[src/rtl/fetch_pkg.sv]
// ---------------------------------------------------------------------------
// fetch_pkg
// Shared constants and types for the instruction fetch stage.
//   ADDR_W        word address width of the instruction port
//   DATA_W        instruction width
//   RESET_PC      program counter value loaded on reset
//   FIFO_DEPTH    default fetch buffer depth (power of two, >= 2)
//   fetch_entry_t one buffered fetch: the PC it came from and the word read
// ---------------------------------------------------------------------------
package fetch_pkg;

   localparam int unsigned ADDR_W     = 8;
   localparam int unsigned DATA_W     = 32;
   localparam logic [ADDR_W-1:0] RESET_PC = '0;
   localparam int unsigned FIFO_DEPTH = 2;

   typedef struct packed {
      logic [ADDR_W-1:0] pc;
      logic [DATA_W-1:0] instr;
   } fetch_entry_t;

endpackage : fetch_pkg

[src/rtl/instruction_fetch_if.sv]
// ---------------------------------------------------------------------------
// instruction_fetch_if
// Groups the fetch stage's bus signals: the instruction side of the shared
// memory selector, the redirect request and the decode handshake.
//   master modport : the fetch stage
//   slave  modport : selector/memory, branch unit and decode
// Signals:
//   instr_slot          selector grants the shared port to instruction side
//   mem_addr_instr      read address (current PC)
//   mem_read_en_instr   read request this cycle
//   mem_read_val_instr  combinational read data for an accepted request
//   redirect_en/_pc     load new PC and flush everything in flight
//   instr_valid/_ready  decode handshake on the buffer head
//   instr_out/_pc       head instruction and the address it came from
// ---------------------------------------------------------------------------
interface instruction_fetch_if;
   import fetch_pkg::*;

   logic              instr_slot;
   logic [ADDR_W-1:0] mem_addr_instr;
   logic              mem_read_en_instr;
   logic [DATA_W-1:0] mem_read_val_instr;
   logic              redirect_en;
   logic [ADDR_W-1:0] redirect_pc;
   logic              instr_valid;
   logic              instr_ready;
   logic [DATA_W-1:0] instr_out;
   logic [ADDR_W-1:0] instr_pc;

   modport master (
      input  instr_slot,
      input  mem_read_val_instr,
      input  redirect_en,
      input  redirect_pc,
      input  instr_ready,
      output mem_addr_instr,
      output mem_read_en_instr,
      output instr_valid,
      output instr_out,
      output instr_pc
   );

   modport slave (
      output instr_slot,
      output mem_read_val_instr,
      output redirect_en,
      output redirect_pc,
      output instr_ready,
      input  mem_addr_instr,
      input  mem_read_en_instr,
      input  instr_valid,
      input  instr_out,
      input  instr_pc
   );

endinterface : instruction_fetch_if

[src/rtl/fetch_buffer.sv]
// ---------------------------------------------------------------------------
// fetch_buffer
// Synchronous FIFO of fetch_entry_t with circular read/write pointers and an
// occupancy count. The head is read straight from the storage registers, so
// an entry pushed in cycle N is visible at the head in cycle N+1.
// Ports:
//   clk, reset   clock and synchronous active-high reset
//   push         write push_entry this cycle
//   push_entry   entry to write
//   pop          drop the head this cycle (never asserted while empty)
//   flush        discard all entries; overrides push and pop
//   full, empty  occupancy flags
//   head         current head entry (last head-slot contents when empty)
// ---------------------------------------------------------------------------
module fetch_buffer
   import fetch_pkg::*;
#(
   parameter int unsigned DEPTH = FIFO_DEPTH
) (
   input  logic         clk,
   input  logic         reset,
   input  logic         push,
   input  fetch_entry_t push_entry,
   input  logic         pop,
   input  logic         flush,
   output logic         full,
   output logic         empty,
   output fetch_entry_t head
);

   localparam int unsigned PTR_W = (DEPTH > 1) ? $clog2(DEPTH) : 1;
   localparam int unsigned CNT_W = $clog2(DEPTH + 1);

   fetch_entry_t     mem_q [DEPTH];
   logic [PTR_W-1:0] rd_ptr_q, rd_ptr_d;
   logic [PTR_W-1:0] wr_ptr_q, wr_ptr_d;
   logic [CNT_W-1:0] cnt_q, cnt_d;

   always_comb begin
      rd_ptr_d = rd_ptr_q;
      wr_ptr_d = wr_ptr_q;
      cnt_d    = cnt_q;
      if (flush) begin
         // Keep the read pointer so the head port holds its last contents.
         wr_ptr_d = rd_ptr_q;
         cnt_d    = '0;
      end else begin
         if (push) wr_ptr_d = wr_ptr_q + PTR_W'(1);
         if (pop)  rd_ptr_d = rd_ptr_q + PTR_W'(1);
         cnt_d = cnt_q + CNT_W'(push) - CNT_W'(pop);
      end
   end

   always_ff @(posedge clk) begin
      if (reset) begin
         rd_ptr_q <= '0;
         wr_ptr_q <= '0;
         cnt_q    <= '0;
         for (int i = 0; i < int'(DEPTH); i++) mem_q[i] <= '0;
      end else begin
         rd_ptr_q <= rd_ptr_d;
         wr_ptr_q <= wr_ptr_d;
         cnt_q    <= cnt_d;
         if (push && !flush) mem_q[wr_ptr_q] <= push_entry;
      end
   end

   assign full  = (cnt_q == CNT_W'(DEPTH));
   assign empty = (cnt_q == '0);
   assign head  = mem_q[rd_ptr_q];

endmodule : fetch_buffer

[src/rtl/instruction_fetch.sv]
// ---------------------------------------------------------------------------
// instruction_fetch
// Fetch stage: holds the PC, issues one read per granted instruction slot
// when the buffer has room, and hands buffered words to decode.
// Redirect beats fetch and pop; reset beats everything.
// Parameters:
//   FIFO_DEPTH   fetch buffer entries (power of two, >= 2)
// Ports:
//   clk          single clock, all state on its rising edge
//   reset        synchronous active-high reset
//   fif          instruction_fetch_if.master (memory, redirect, decode)
// ---------------------------------------------------------------------------
module instruction_fetch
   import fetch_pkg::*;
#(
   parameter int unsigned FIFO_DEPTH = fetch_pkg::FIFO_DEPTH
) (
   input  logic                clk,
   input  logic                reset,
   instruction_fetch_if.master fif
);

   logic [ADDR_W-1:0] pc_q, pc_d;
   logic              buf_full;
   logic              buf_empty;
   logic              pop;
   logic              space;
   logic              fetch;
   fetch_entry_t      push_entry;
   fetch_entry_t      head;

   assign pop   = fif.instr_valid & fif.instr_ready;
   // A full buffer still accepts a word when its head leaves this cycle.
   assign space = ~buf_full | pop;
   assign fetch = fif.instr_slot & space & ~fif.redirect_en & ~reset;

   assign push_entry.pc    = pc_q;
   assign push_entry.instr = fif.mem_read_val_instr;

   always_comb begin
      pc_d = pc_q;
      if (fif.redirect_en) pc_d = fif.redirect_pc;
      else if (fetch)      pc_d = pc_q + ADDR_W'(1);
   end

   always_ff @(posedge clk) begin
      if (reset) pc_q <= RESET_PC;
      else       pc_q <= pc_d;
   end

   fetch_buffer #(
      .DEPTH (FIFO_DEPTH)
   ) u_buf (
      .clk        (clk),
      .reset      (reset),
      .push       (fetch),
      .push_entry (push_entry),
      .pop        (pop & ~fif.redirect_en),
      .flush      (fif.redirect_en),
      .full       (buf_full),
      .empty      (buf_empty),
      .head       (head)
   );

   assign fif.mem_addr_instr    = pc_q;
   assign fif.mem_read_en_instr = fetch;
   assign fif.instr_valid       = ~buf_empty;
   assign fif.instr_out         = head.instr;
   assign fif.instr_pc          = head.pc;

endmodule : instruction_fetch
[src/flat_wrapper.sv]
// flat-port wrapper written by rule: the top's interface ports become plain ports
module instruction_fetch_flat import fetch_pkg::*;
#(
   parameter int unsigned FIFO_DEPTH = fetch_pkg::FIFO_DEPTH
)
  (clk, reset, fif_instr_slot, fif_mem_read_val_instr, fif_redirect_en, fif_redirect_pc, fif_instr_ready, fif_mem_addr_instr, fif_mem_read_en_instr, fif_instr_valid, fif_instr_out, fif_instr_pc);
  instruction_fetch_if fif_i ();
  input  logic clk;
  input  logic reset;
  input wire logic [$bits(fif_i.instr_slot)-1:0] fif_instr_slot;
  input wire logic [$bits(fif_i.mem_read_val_instr)-1:0] fif_mem_read_val_instr;
  input wire logic [$bits(fif_i.redirect_en)-1:0] fif_redirect_en;
  input wire logic [$bits(fif_i.redirect_pc)-1:0] fif_redirect_pc;
  input wire logic [$bits(fif_i.instr_ready)-1:0] fif_instr_ready;
  output wire logic [$bits(fif_i.mem_addr_instr)-1:0] fif_mem_addr_instr;
  output wire logic [$bits(fif_i.mem_read_en_instr)-1:0] fif_mem_read_en_instr;
  output wire logic [$bits(fif_i.instr_valid)-1:0] fif_instr_valid;
  output wire logic [$bits(fif_i.instr_out)-1:0] fif_instr_out;
  output wire logic [$bits(fif_i.instr_pc)-1:0] fif_instr_pc;
  assign fif_i.instr_slot = fif_instr_slot;
  assign fif_i.mem_read_val_instr = fif_mem_read_val_instr;
  assign fif_i.redirect_en = fif_redirect_en;
  assign fif_i.redirect_pc = fif_redirect_pc;
  assign fif_i.instr_ready = fif_instr_ready;
  assign fif_mem_addr_instr = fif_i.mem_addr_instr;
  assign fif_mem_read_en_instr = fif_i.mem_read_en_instr;
  assign fif_instr_valid = fif_i.instr_valid;
  assign fif_instr_out = fif_i.instr_out;
  assign fif_instr_pc = fif_i.instr_pc;
  instruction_fetch #(.FIFO_DEPTH(FIFO_DEPTH)) u_core (.clk(clk), .reset(reset), .fif(fif_i));
endmodule
[config.mk]
export PLATFORM = ihp-sg13g2
export DESIGN_NAME = instruction_fetch_flat
export DESIGN_NICKNAME = d
export VERILOG_FILES = /design/src/rtl/fetch_pkg.sv /design/src/rtl/instruction_fetch_if.sv /design/src/rtl/fetch_buffer.sv /design/src/rtl/instruction_fetch.sv /design/src/flat_wrapper.sv
export SDC_FILE = /design/constraint.sdc
export NUM_CORES = 1
export LEC_CHECK = 0
export BUFFER_PORTS_ARGS = -buffer_cell sg13g2_buf_2
export CELL_PAD_IN_SITES_DETAIL_PLACEMENT = 2
export CELL_PAD_IN_SITES_GLOBAL_PLACEMENT = 2
export CORE_MARGIN = 22
export CORE_UTILIZATION = 39
export CTS_BUF_LIST = sg13g2_buf_16
export CTS_CLUSTER_DIAMETER = 40
export DETAILED_ROUTE_END_ITERATION = 12
export HOLD_SLACK_MARGIN = 0.15
export PLACE_DENSITY_LB_ADDON = 0.1
export SLEW_MARGIN = 10
export SYNTH_ARGS = -nofsm -noshare
export SYNTH_HDL_FRONTEND = slang
export SYNTH_HIERARCHICAL = 1
export SYNTH_SLANG_ARGS = --single-unit
[constraint.sdc]
create_clock -name clk -period 1.8 [get_ports clk]
set_clock_uncertainty 0.05 [all_clocks]
set_input_delay 0.36 -clock clk [delete_from_list [all_inputs] [get_ports clk]]
set_output_delay 0.36 -clock clk [all_outputs]
set_load 0.01 [all_outputs]
# Word level (Yosys, flattened, before mapping)
# Memory sizes are Yosys's and may differ from the RTL's. A register that Yosys moved wholly into a read port is not among the register bits.
# Cells that the tools add are included.
[word_totals] ram_bits=80 wordCells=42 ff_bits=12 latch_bits=0 memories=1 mem_bits_ro=0 out_inout_bits=50
[mem_list] memory="u_core.u_buf.mem_q" words=2 word_bits=40 rd=1 rd_clocked_by_memory_dff=1 write_ports=2 line_no="fetch_buffer.sv:34" rtl="fetch_entry_t mem_q [DEPTH];"
[classes] n_lt_le_gt_ge=0 n_bitwise=10 n_addsub=5 mul=0 n_div=0 shifts=0 n_reduce_logical=7 n_mux=14 eq_ne=1
[op_table] operator="40-bit two-way mux" count=1
[op_table] operator="40-bit OR reduction" count=1
[op_table] operator="8-bit two-way mux" count=2
[op_table] operator="1-bit two-way mux" count=11
[op_table] operator="8-bit by 1-bit adder with 8-bit output (second input constant)" count=1
[op_table] operator="1-bit bitwise AND" count=5
[op_table] operator="1-bit inverter" count=4
[op_table] operator="1-bit adder (second input constant)" count=2
[op_table] operator="2-bit by 1-bit adder with 2-bit output" count=1
[op_table] operator="2-bit equality test (second input constant)" count=1
[op_table] operator="2-bit logical NOT" count=1
[op_table] operator="2-bit AND reduction" count=1
[op_table] operator="2-bit nonzero test" count=1
[op_table] operator="2-bit OR reduction" count=1
[op_table] operator="2-bit by 1-bit subtractor with 2-bit output" count=1
[op_table] operator="1-bit logical AND" count=1
[op_table] operator="1-bit logical NOT" count=1
[op_table] operator="1-bit bitwise OR" count=1

# Depth between registers and ports, before layout
# Gate-level depths: netlist (run 1).
[depth] ltp_word=13 depth_mapped=9 mapped_depth_nobuf=7

# Hierarchy
# The synthesis (run 1) kept the hierarchy.
[by_module_without_submodules] mod="fetch_buffer" area_each_um2=8286.3 seq_area_each_um2=4164.0 instances=1 cells_each=439
[by_module_without_submodules] mod="instruction_fetch" area_each_um2=972.4 seq_area_each_um2=391.9 instances=1 cells_each=60

# Worst setup path before layout (run 1)
# OpenSTA, ideal clock, no wires.
[synth_timing] path_kind="input port to flip-flop" from="in fif_instr_ready" to="mem u_core/u_buf/mem_q[0][33] (netlist bit)" setup_time_ns=0.126 path_buffers=2 arrival_ns=1.290 setup_slack_ns=0.334 path_stages=8 path_cell_list="nand2b_1 nand2_2 and4_1 nor2b_2 buf_8 buf_16 nand3_1 a21oi_1"
[synth_lines] item="from (decl)" line_no="flat_wrapper.sv:14" rtl="input wire logic [$bits(fif_i.instr_ready)-1:0] fif_instr_ready;"
[synth_lines] item="to (decl)" line_no="fetch_buffer.sv:34"

==> reports/results.tsv, run 1 <==
stage	metric	value	unit
worst_hold_path	min-delay src	u_core/u_buf/mem_q[1][13]$_SDFFCE_PN0P_	
drt	Final ANT Viol Nets	0	
final_layout	area delta synth->final	19.1	%
floorplanning	num ports	95	
pwr	Cell Pwr Density	464	nW/um^2
synth	post-synthesis cell area	9260	um^2
drt	WL per Instance	29.0	um
clock_network	hold_buf cts	0	
synth	synth warn	5	
setup_path	CP endpoint kind	register	
job	Max-cap violations	0	
setup_path	R2R Path End	u_core/u_buf/mem_q[0][20]$_SDFFCE_PN0P_	
synth	Synth top area share	49.2	%
setup_path	reg2reg start	u_core/u_buf/cnt_q[0]$_SDFF_PP0_	
drt	detailed-route via count	4183	
clock_network	Reg clk slew, reported paths	0.03	ns
setup_path	Setup crit start kind	register	
sta	Final Hold Vio Count	0	
synth	Cell variety after synth	34	
sta	fmax	627	MHz
setup_path	reg2reg setup slack	0.21	ns
sta	Slew headroom	90.0	%
placed_design	Final HPWL DP	16.6	mm
pwr	Clock Power Share	39.4	%
clock_network	Num CTS Buffers	17	
floorplanning	core footprint	23200	um^2
clock_network	clock sinks	93	
floorplanning	Initial Util	39.9	%
sta	final period utilization	88.6	%
sta	max-fanout violation count	1	
pwr	Psw	0.000825	W
sta	fin crit period	1.59	ns
sta	RSZ-0062 raised after global routing	no	
placed_design	Final Wtd Congestion	0.523	
synth	ranking of synthesized cells by area	dfrbpq_1 (49%), a21oi_1 (8.5%), nand3_1 (8.4%)	
floorplanning	DIE AREA	39200	um^2
floorplanning	die height	198	um
drt	drt pass-1 iters	4	
worst_hold_path	Hold Crit Endpoint	u_core/u_buf/mem_q[1][13]$_SDFFCE_PN0P_	
outcome	status	complete, but fails checks	
clock_network	Worst-Skew Late Latency	0.22	ns
setup_path	CP max FO	8	
grt	grt total ovfl	0	
floorplanning	Die Span X	198	um
grt	total global-route track usage	7.41	%
drt	DRT iter0 DRCs	161	
sta	Final setup viols	0	
final_layout	commonest cells after routing, fill and taps aside	buf_2 (96), dfrbpq_1 (93), tiehi (93)	
worst_hold_path	worst hold path type	reg2reg	
clock_network	CTS HTree Levels	4	
sta	Final Slew Violations	0	
grt	vias in the first global route	4792	
final_layout	most common cell after layout, fill and taps aside	buf_2	
setup_path	WP data required	1.84	ns
sta	setup_tns	0	ns
drt	DRC viols	0	
placed_design	PortBufs	94	
final_layout	layout cell share with drive strength beyond 1	16.8	%
clock_network	setup repair bufs after CTS	0	
drt	DRT Wirelength	21.1	mm
final_layout	Ant. Diodes	0	
final_layout	Nets	772	
synth	Synth area leader	dfrbpq_1	
pwr	sw frac	16.1	%
synth	synthesized area per cell	18.6	um^2
grt	first-pass GRT wire length	33.3	mm
pwr	Pwr Total	0.00512	W
synth	flops & latches, synth	93	
clock_network	post-CTS sizing	0	
drt	vias per inst	5.75	
pwr	Peak VDD IR	8.44	mV
grt	largest net degree at the start of global routing	17	
setup_path	critical path data arrival time	1.63	ns
sta	worst-margin pin slew	0.251	ns
clock_network	TritonCTS clock tree	built	
synth	Primary FF master, synth	dfrbpq_1	
clock_network	clock tree buffer depth	2	
setup_path	worst setup path category	reg2reg	
pwr	Comb pwr share	4.7	%
pwr	P_leak	798	nW
synth	Syn Inst Count	499	
pwr	P_int	0.00429	W
setup_path	Worst Reg2Reg Path Length in Cells	10	
synth	sequential area share after synthesis	49.2	%
pwr	sequential share of power	55.9	%
outcome	failing checks	max-fanout violations	
floorplanning	num tapcells	0	
grt	initial antenna violation count	0	
floorplanning	row count	40	
clock_network	clock root buffer	buf_16	
worst_hold_path	hold path depth	2	
[routing by layer]
layer   global-route usage, %  wire, um
Metal5                      0         0
Metal4                      0       171
Metal2                   18.8     11800
Metal3                   11.6      9150
[registers in the layout, indices dropped and copies added (netlist names), named ones only]
signal                     flops
u_core/u_buf/wr_ptr_q          1
u_core/u_buf/cnt_q             2
u_core/fif.mem_addr_instr      8
u_core/u_buf/rd_ptr_q          1
u_core/u_buf/mem_q            80
[kinds of logic (layout without fill, tap and decap cells)]
family,after synthesis,in the layout,synth area share [%]
mux,42,42,8.23
xor+xnor,5,5,0.784
other cells,2,93,0.157
buf+inv,57,195,12.7
flops,93,93,49.2
simple gates,163,163,15.3
compound gates,137,137,13.6
[cell type report]
cell class              count  area (um^2)
inverters                   7         68.9
multi-input cells         347         3510
repair buffers            168         1430
clock buffers              17          771
tie cells                  93          675
flip-flops and latches     93         4560
clock inverters             3         16.3
fillers                  1521        12200
[critical path, cell delays in order (launching register included)]
cell      delay (ns)
dfrbpq_1        0.20
nor2_1          0.07
nand2b_1        0.11
nand2_2         0.07
and4_1          0.21
nor2b_2         0.18
buf_8           0.11
buf_1           0.08
buf_1           0.18
nand3_1         0.12
a21oi_1         0.08
[power by group through the flow]
stage	registers [W]	clock network (W)	logic (W)
CTS	0.00286	0.00206	0.000243
global placement	0.00288	0	0.000235
finish	0.00286	0.00202	0.000243
global route	0.00286	0.00213	0.000275
floorplan	0.00288	0	0.000183
detailed placement	0.00288	0	0.000241
[worst max path at each step]
| stage | to | slack [ns] | from |
|---|---|---|---|
| finish | u_core/u_buf/mem_q[0][20]$_SDFFCE_PN0P_ | 0.21 | u_core/u_buf/cnt_q[0]$_SDFF_PP0_ |
| global route | u_core/u_buf/mem_q[1][23]$_SDFFCE_PN0P_ | 0.08 | u_core/u_buf/cnt_q[0]$_SDFF_PP0_ |
| CTS | fif_mem_read_en_instr | 0.17 | u_core/u_buf/cnt_q[0]$_SDFF_PP0_ |
| detailed placement | u_core/u_buf/mem_q[0][20]$_SDFFCE_PN0P_ | 0.07 | fif_instr_ready |
| global placement | u_core/u_buf/mem_q[0][16]$_SDFFCE_PN0P_ | 0.18 | fif_instr_ready |
| floorplan | u_core/u_buf/mem_q[0][33]$_SDFFCE_PN0P_ | 0.33 | fif_instr_ready |
[metrics by stage]
stage	util [%]	cells	hold WS, ns	cell area (um^2)	setup slack (ns)
finish	47.5	728	0.244	11000	0.206
global route	47.5	728	0.254	11000	0.0758
CTS	47.5	728	0.249	11000	0.168
detailed placement	44.1	708	0.242	10200	0.0728
global placement	44.1	707	0.236	10200	0.178
floorplan	-	590	0.228	9920	0.334
[synthesized netlist by cell type, types with 6 or more instances]
library cell,count
a21oi_1,87
buf_2,6
nand2_1,42
buf_16,9
dfrbpq_1,93
nor3_1,6
nor2_1,7
nand3_1,86
mux2_1,42
o21ai_1,44
buf_4,8
buf_8,18
Note: power is estimated with default switching activity, not from simulation.
==> run 2: changes to the inputs <==
- CORE_MARGIN: 22 -> default
==> run 2 against run 1 <==
The run still ends with max-fanout violations unresolved. Non-clock buffer count decreased by 1. Clock-buffer cell count unchanged. Global-route usage increased by 0.52 points. Flip-flop and latch count unchanged. Sequential power about the same. Sequential share of layout area decreased by 0.061 points. Critical path type unchanged. Highest routed layer unchanged.
==> reports/results.tsv, run 2 (synthesis results as in run 1) <==
stage	metric	value	unit
outcome	status	complete, but fails checks	
outcome	failing checks	max-fanout violations	
setup_path	CP endpoint kind	register	
worst_hold_path	min-delay src	u_core/u_buf/mem_q[1][27]$_SDFFCE_PN0P_	
clock_network	Reg clk slew, reported paths	0.02	ns
floorplanning	num ports	95	
floorplanning	core footprint	23200	um^2
worst_hold_path	hold path depth	2	
sta	RSZ-0062 raised after global routing	no	
final_layout	Ant. Diodes	0	
floorplanning	row count	40	
final_layout	final instance area	11000	um^2
floorplanning	DIE AREA	35800	um^2
sta	Slew headroom	89.3	%
final_layout	commonest cells after routing, fill and taps aside	buf_2 (109), dfrbpq_1 (93), tiehi (93)	
sta	fmax	622	MHz
sta	Final setup viols	0	
placed_design	PortBufs	94	
floorplanning	Initial Util	39.9	%
final_layout	Nets	771	
setup_path	Setup crit start kind	register	
setup_path	R2R Path End	u_core/u_buf/mem_q[0][4]$_SDFFCE_PN0P_	
clock_network	hold_buf cts	0	
clock_network	TritonCTS clock tree	built	
final_layout	max reg flops	80	
sta	Final Slew Violations	0	
job	Max-cap violations	0	
worst_hold_path	worst hold path type	reg2reg	
clock_network	clock root buffer	buf_16	
clock_network	clock sinks	93	
setup_path	critical path data arrival time	1.64	ns
clock_network	Num CTS Buffers	17	
floorplanning	Die Span X	189	um
drt	DRT Wirelength	20.2	mm
grt	initial antenna violation count	0	
pwr	Peak VDD IR	9.21	mV
grt	vias in the first global route	4641	
final_layout	area delta synth->final	19.3	%
drt	Final ANT Viol Nets	0	
worst_hold_path	Hold Crit Endpoint	u_core/u_buf/mem_q[1][27]$_SDFFCE_PN0P_	
clock_network	clock tree buffer depth	2	
drt	DRC viols	0	
setup_path	Worst Reg2Reg Path Length in Cells	9	
grt	largest net degree at the start of global routing	17	
drt	WL per Instance	27.8	um
drt	drt pass-1 iters	4	
sta	setup_tns	0	ns
setup_path	worst setup path category	reg2reg	
drt	Metal3 wire length	8.41	mm
grt	first-pass GRT wire length	32.2	mm
placed_design	Final HPWL DP	15.8	mm
pwr	P_leak	797	nW
drt	DRT iter0 DRCs	241	
floorplanning	num tapcells	0	
grt	grt total ovfl	0	
grt	total global-route track usage	7.93	%
floorplanning	die height	189	um
setup_path	reg2reg start	u_core/u_buf/cnt_q[0]$_SDFF_PP0_	
clock_network	CTS HTree Levels	4	
drt	vias per inst	5.63	
sta	max-fanout violation count	1	
final_layout	most common cell after layout, fill and taps aside	buf_2	
clock_network	Worst-Skew Late Latency	0.22	ns
setup_path	CP max FO	8	
drt	wire length on Metal2	11.6	mm
clock_network	post-CTS sizing	0	
sta	fin crit period	1.61	ns
drt	routed wl Metal4	257	um
setup_path	WP data required	1.84	ns
placed_design	Final Wtd Congestion	0.508	
final_layout	Most flops, register	u_core/u_buf/mem_q	
sta	Final Hold Vio Count	0	
clock_network	setup repair bufs after CTS	0	
pwr	Cell Pwr Density	463	nW/um^2
drt	detailed-route via count	4096	
final_layout	layout cell share with drive strength beyond 1	18.6	%
sta	final period utilization	89.3	%
setup_path	reg2reg setup slack	0.19	ns
sta	worst-margin pin slew	0.267	ns
placed_design	Placed Area	10300	um^2
==> run 2: worst max-delay path, cell delays in order (launching register included) <==
cell      delay, ns
dfrbpq_1       0.20
nor2_1         0.07
nand2b_1       0.11
nand2_2        0.08
and4_1         0.23
nor2b_2        0.19
buf_2          0.14
buf_1          0.18
nand3_1        0.13
a21oi_1        0.10
==> run 2: layer usage <==
metal / up-vias / part of all wire, % / GRT usage, %
Metal1: 2203 / - / -
Metal2: 1845 / 57 / 21.4
Metal3: 48 / 42 / 11.5
Metal4: 0 / 1.3 / 0
Metal5: - / 0 / 0
==> run 2: layout make-up <==
class	count	area (um^2)
Fill cell	1526	12200
Sequential cell	93	4560
Multi-Input combinational cell	347	3510
Timing Repair Buffer	167	1440
Clock buffer	17	771
Tie cell	93	675
Inverter	7	68.9
Clock inverter	3	16.3
==> run 2: how the worst max path moves through the flow <==
| stage | endpoint | cells after the start | slack, ns | startpoint |
|---|---|---|---|---|
| after global placement | u_core/u_buf/mem_q[1][13]$_SDFFCE_PN0P_ | 9 | 0.14 | fif_instr_ready |
| after CTS | fif_instr_out[0] | 4 | 0.17 | register |
| after floorplan | u_core/u_buf/mem_q[0][33]$_SDFFCE_PN0P_ | 8 | 0.33 | fif_instr_ready |
| final | u_core/u_buf/mem_q[0][4]$_SDFFCE_PN0P_ | 9 | 0.19 | u_core/u_buf/cnt_q[0]$_SDFF_PP0_ |
| after detailed placement | u_core/u_buf/mem_q[0][4]$_SDFFCE_PN0P_ | 8 | 0.06 | reset |
| after global routing | u_core/u_buf/mem_q[0][23]$_SDFFCE_PN0P_ | 9 | 0.06 | u_core/u_buf/cnt_q[0]$_SDFF_PP0_ |
==> run 2: per-stage QoR <==
step | power [W] | hold slack [ns] | utilization, % | setup WS [ns] | instances
after floorplan | 0.00306 | 0.228 | - | 0.334 | 590
after global placement | 0.00312 | 0.237 | 44.2 | 0.142 | 707
after detailed placement | 0.00312 | 0.242 | 44.2 | 0.0643 | 707
after CTS | 0.00515 | 0.249 | 47.6 | 0.170 | 727
after global routing | 0.00526 | 0.265 | 47.6 | 0.0599 | 727
final | 0.00511 | 0.247 | 47.6 | 0.192 | 727
==> run 2: power by group <==
| part | switching (W) | internal (W) |
|---|---|---|
| clock network | 0.000640 | 0.00137 |
| registers | 0.0000197 | 0.00284 |
| logic | 0.000156 | 0.0000881 |
==> run 3: changes to the inputs <==
- CORE_ASPECT_RATIO: default -> 1.5
==> run 3 against run 2 <==
The run still ends with max-fanout violations unresolved. Global-route usage fell by 0.12 points. Clock power barely moved. Total power fell by 0.38%. Hold slack got worse by 0.0016 ns. Clock-buffer cell count did not move. Via count rose by 1.2%. Largest power group unchanged.
==> reports/results.tsv, run 3 (synthesis results as in run 1) <==
stage	metric	value	unit
outcome	status	complete, but fails checks	
outcome	failing checks	max-fanout violations	
clock_network	Num CTS Buffers	17	
setup_path	WP data required	1.83	ns
final_layout	area of the multi-input gates	3510	um^2
setup_path	Crit path max-delay family	simple AND/OR/NAND/NOR gates	
clock_network	clock sinks	93	
setup_path	critical path data arrival time	1.66	ns
floorplanning	Initial Util	39.9	%
clock_network	CTS HTree Levels	4	
clock_network	clock tree buffer depth	2	
drt	drt pass-1 iters	4	
clock_network	Worst-Skew Late Latency	0.21	ns
clock_network	hold_buf cts	0	
drt	vias per inst	5.68	
floorplanning	core footprint	23200	um^2
placed_design	PortBufs	94	
final_layout	Nets	774	
worst_hold_path	worst hold path type	reg2reg	
floorplanning	row count	49	
final_layout	Layout fillers	1555	
grt	total global-route track usage	7.81	%
setup_path	CP max stage delay	0.26	ns
drt	DRT Wirelength	20.7	mm
pwr	P_leak	787	nW
grt	largest net degree at the start of global routing	17	
sta	Final Hold Vio Count	0	
setup_path	Setup crit start kind	register	
setup_path	Slowest-stage cell, CP	and4_1	
drt	DRT iter0 DRCs	178	
sta	RSZ-0062 raised after global routing	no	
clock_network	setup repair bufs after CTS	0	
clock_network	Reg clk slew, reported paths	0.02	ns
sta	Final Slew Violations	0	
floorplanning	DIE AREA	36000	um^2
setup_path	CP bufs+invs	2	
grt	vias in the first global route	4686	
final_layout	area delta synth->final	19.2	%
job	Max-cap violations	0	
setup_path	worst setup path category	reg2reg	
final_layout	commonest cells after routing, fill and taps aside	buf_2 (102), dfrbpq_1 (93), tiehi (93)	
placed_design	Final HPWL DP	16.2	mm
placed_design	Final Wtd Congestion	0.514	
final_layout	layout cell share with drive strength beyond 1	17.5	%
final_layout	fin util	47.6	%
sta	max-fanout violation count	1	
final_layout	most common cell after layout, fill and taps aside	buf_2	
setup_path	CP endpoint kind	register	
final_layout	Most flops, register	u_core/u_buf/mem_q	
final_layout	Storage cell area	4560	um^2
pwr	Peak VDD IR	11.2	mV
sta	fin crit period	1.63	ns
final_layout	max reg flops	80	
drt	WL per Instance	28.3	um
sta	setup_tns	0	ns
drt	Final ANT Viol Nets	0	
pwr	Cell Pwr Density	461	nW/um^2
grt	first-pass GRT wire length	32.3	mm
clock_network	TritonCTS clock tree	built	
drt	detailed-route via count	4147	
setup_path	CP cell instances	nor2_1 -> nand2b_1 -> nand2_2 -> and4_1 -> nor2b_2 -> buf_2 -> buf_1 -> nand3_1 -> a21oi_1	
final_layout	Ant. Diodes	0	
sta	worst-margin pin slew	0.212	ns
sta	Final setup viols	0	
drt	DRC viols	0	
floorplanning	die height	224	um
setup_path	CP max FO	8	
sta	final period utilization	90.3	%
floorplanning	Die Span X	161	um
floorplanning	num ports	95	
sta	Slew headroom	91.5	%
floorplanning	num tapcells	0	
grt	initial antenna violation count	0	
clock_network	clock root buffer	buf_16	
clock_network	post-CTS sizing	0	
grt	grt total ovfl	0	
sta	fmax	615	MHz
## run 3: cell types whose count changed in the layout (fill, tap and decap cells not counted), sizes merged
| cell | delta |
|---|---|
| buf | +3 |
## run 3: final cells by class
cell class              instances  share of cell area (%)
tie cells                      93                    6.12
clock inverters                 3                   0.148
multi-input cells             347                    31.8
flip-flops and latches         93                    41.3
inverters                       7                   0.625
clock buffers                  17                    6.99
repair buffers                170                    13.0
## run 3: power breakdown
part	internal, W	switching, W
combinational	0.0000873	0.000156
sequential	0.00284	0.0000192
clock	0.00137	0.000621
total	0.00429	0.000796
## run 3: final timing paths
| kind | startpoint | endpoint | slack (ns) | cells past startpoint |
|---|---|---|---|---|
| worst min-delay path | u_core/u_buf/mem_q[1][8]$_SDFFCE_PN0P_ | u_core/u_buf/mem_q[1][8]$_SDFFCE_PN0P_ | 0.24 | 2 |
| worst min register to register | u_core/u_buf/mem_q[1][8]$_SDFFCE_PN0P_ | u_core/u_buf/mem_q[1][8]$_SDFFCE_PN0P_ | 0.24 | 2 |
| worst max-delay path | u_core/u_buf/cnt_q[0]$_SDFF_PP0_ | u_core/u_buf/mem_q[1][27]$_SDFFCE_PN0P_ | 0.17 | 9 |
| worst max register to register | u_core/u_buf/cnt_q[0]$_SDFF_PP0_ | u_core/u_buf/mem_q[1][27]$_SDFFCE_PN0P_ | 0.17 | 9 |
## run 3: metal layers
metal / vias up / track usage, % / wire, um
Metal1: 2202 / - / -
Metal3: 35 / 11.3 / 8340
Metal4: 0 / 0.186 / 237
Metal2: 1910 / 20.8 / 12100
Metal5: - / 0 / 0
## run 3: worst min-delay path, delay by kind of cell (launching register included)
| family | cells | cell delay (ns) |
|---|---|---|
| DFF | 1 | 0.17 |
| and+or+nand+nor | 1 | 0.03 |
| AOI/OAI and AO/OA | 1 | 0.05 |
## run 3: stage by stage
stage          area, um^2  cells  power [W]  hold WS, ns  setup slack (ns)
4_1_cts             11000    730    0.00514        0.249             0.169
3_5_place_dp        10200    710    0.00312        0.242            0.0541
5_1_grt             11000    730    0.00523        0.266            0.0227
3_3_place_gp        10200    710    0.00312        0.237             0.130
2_1_floorplan        9920    590    0.00306        0.228             0.334
6_report            11000    730    0.00509        0.245             0.175
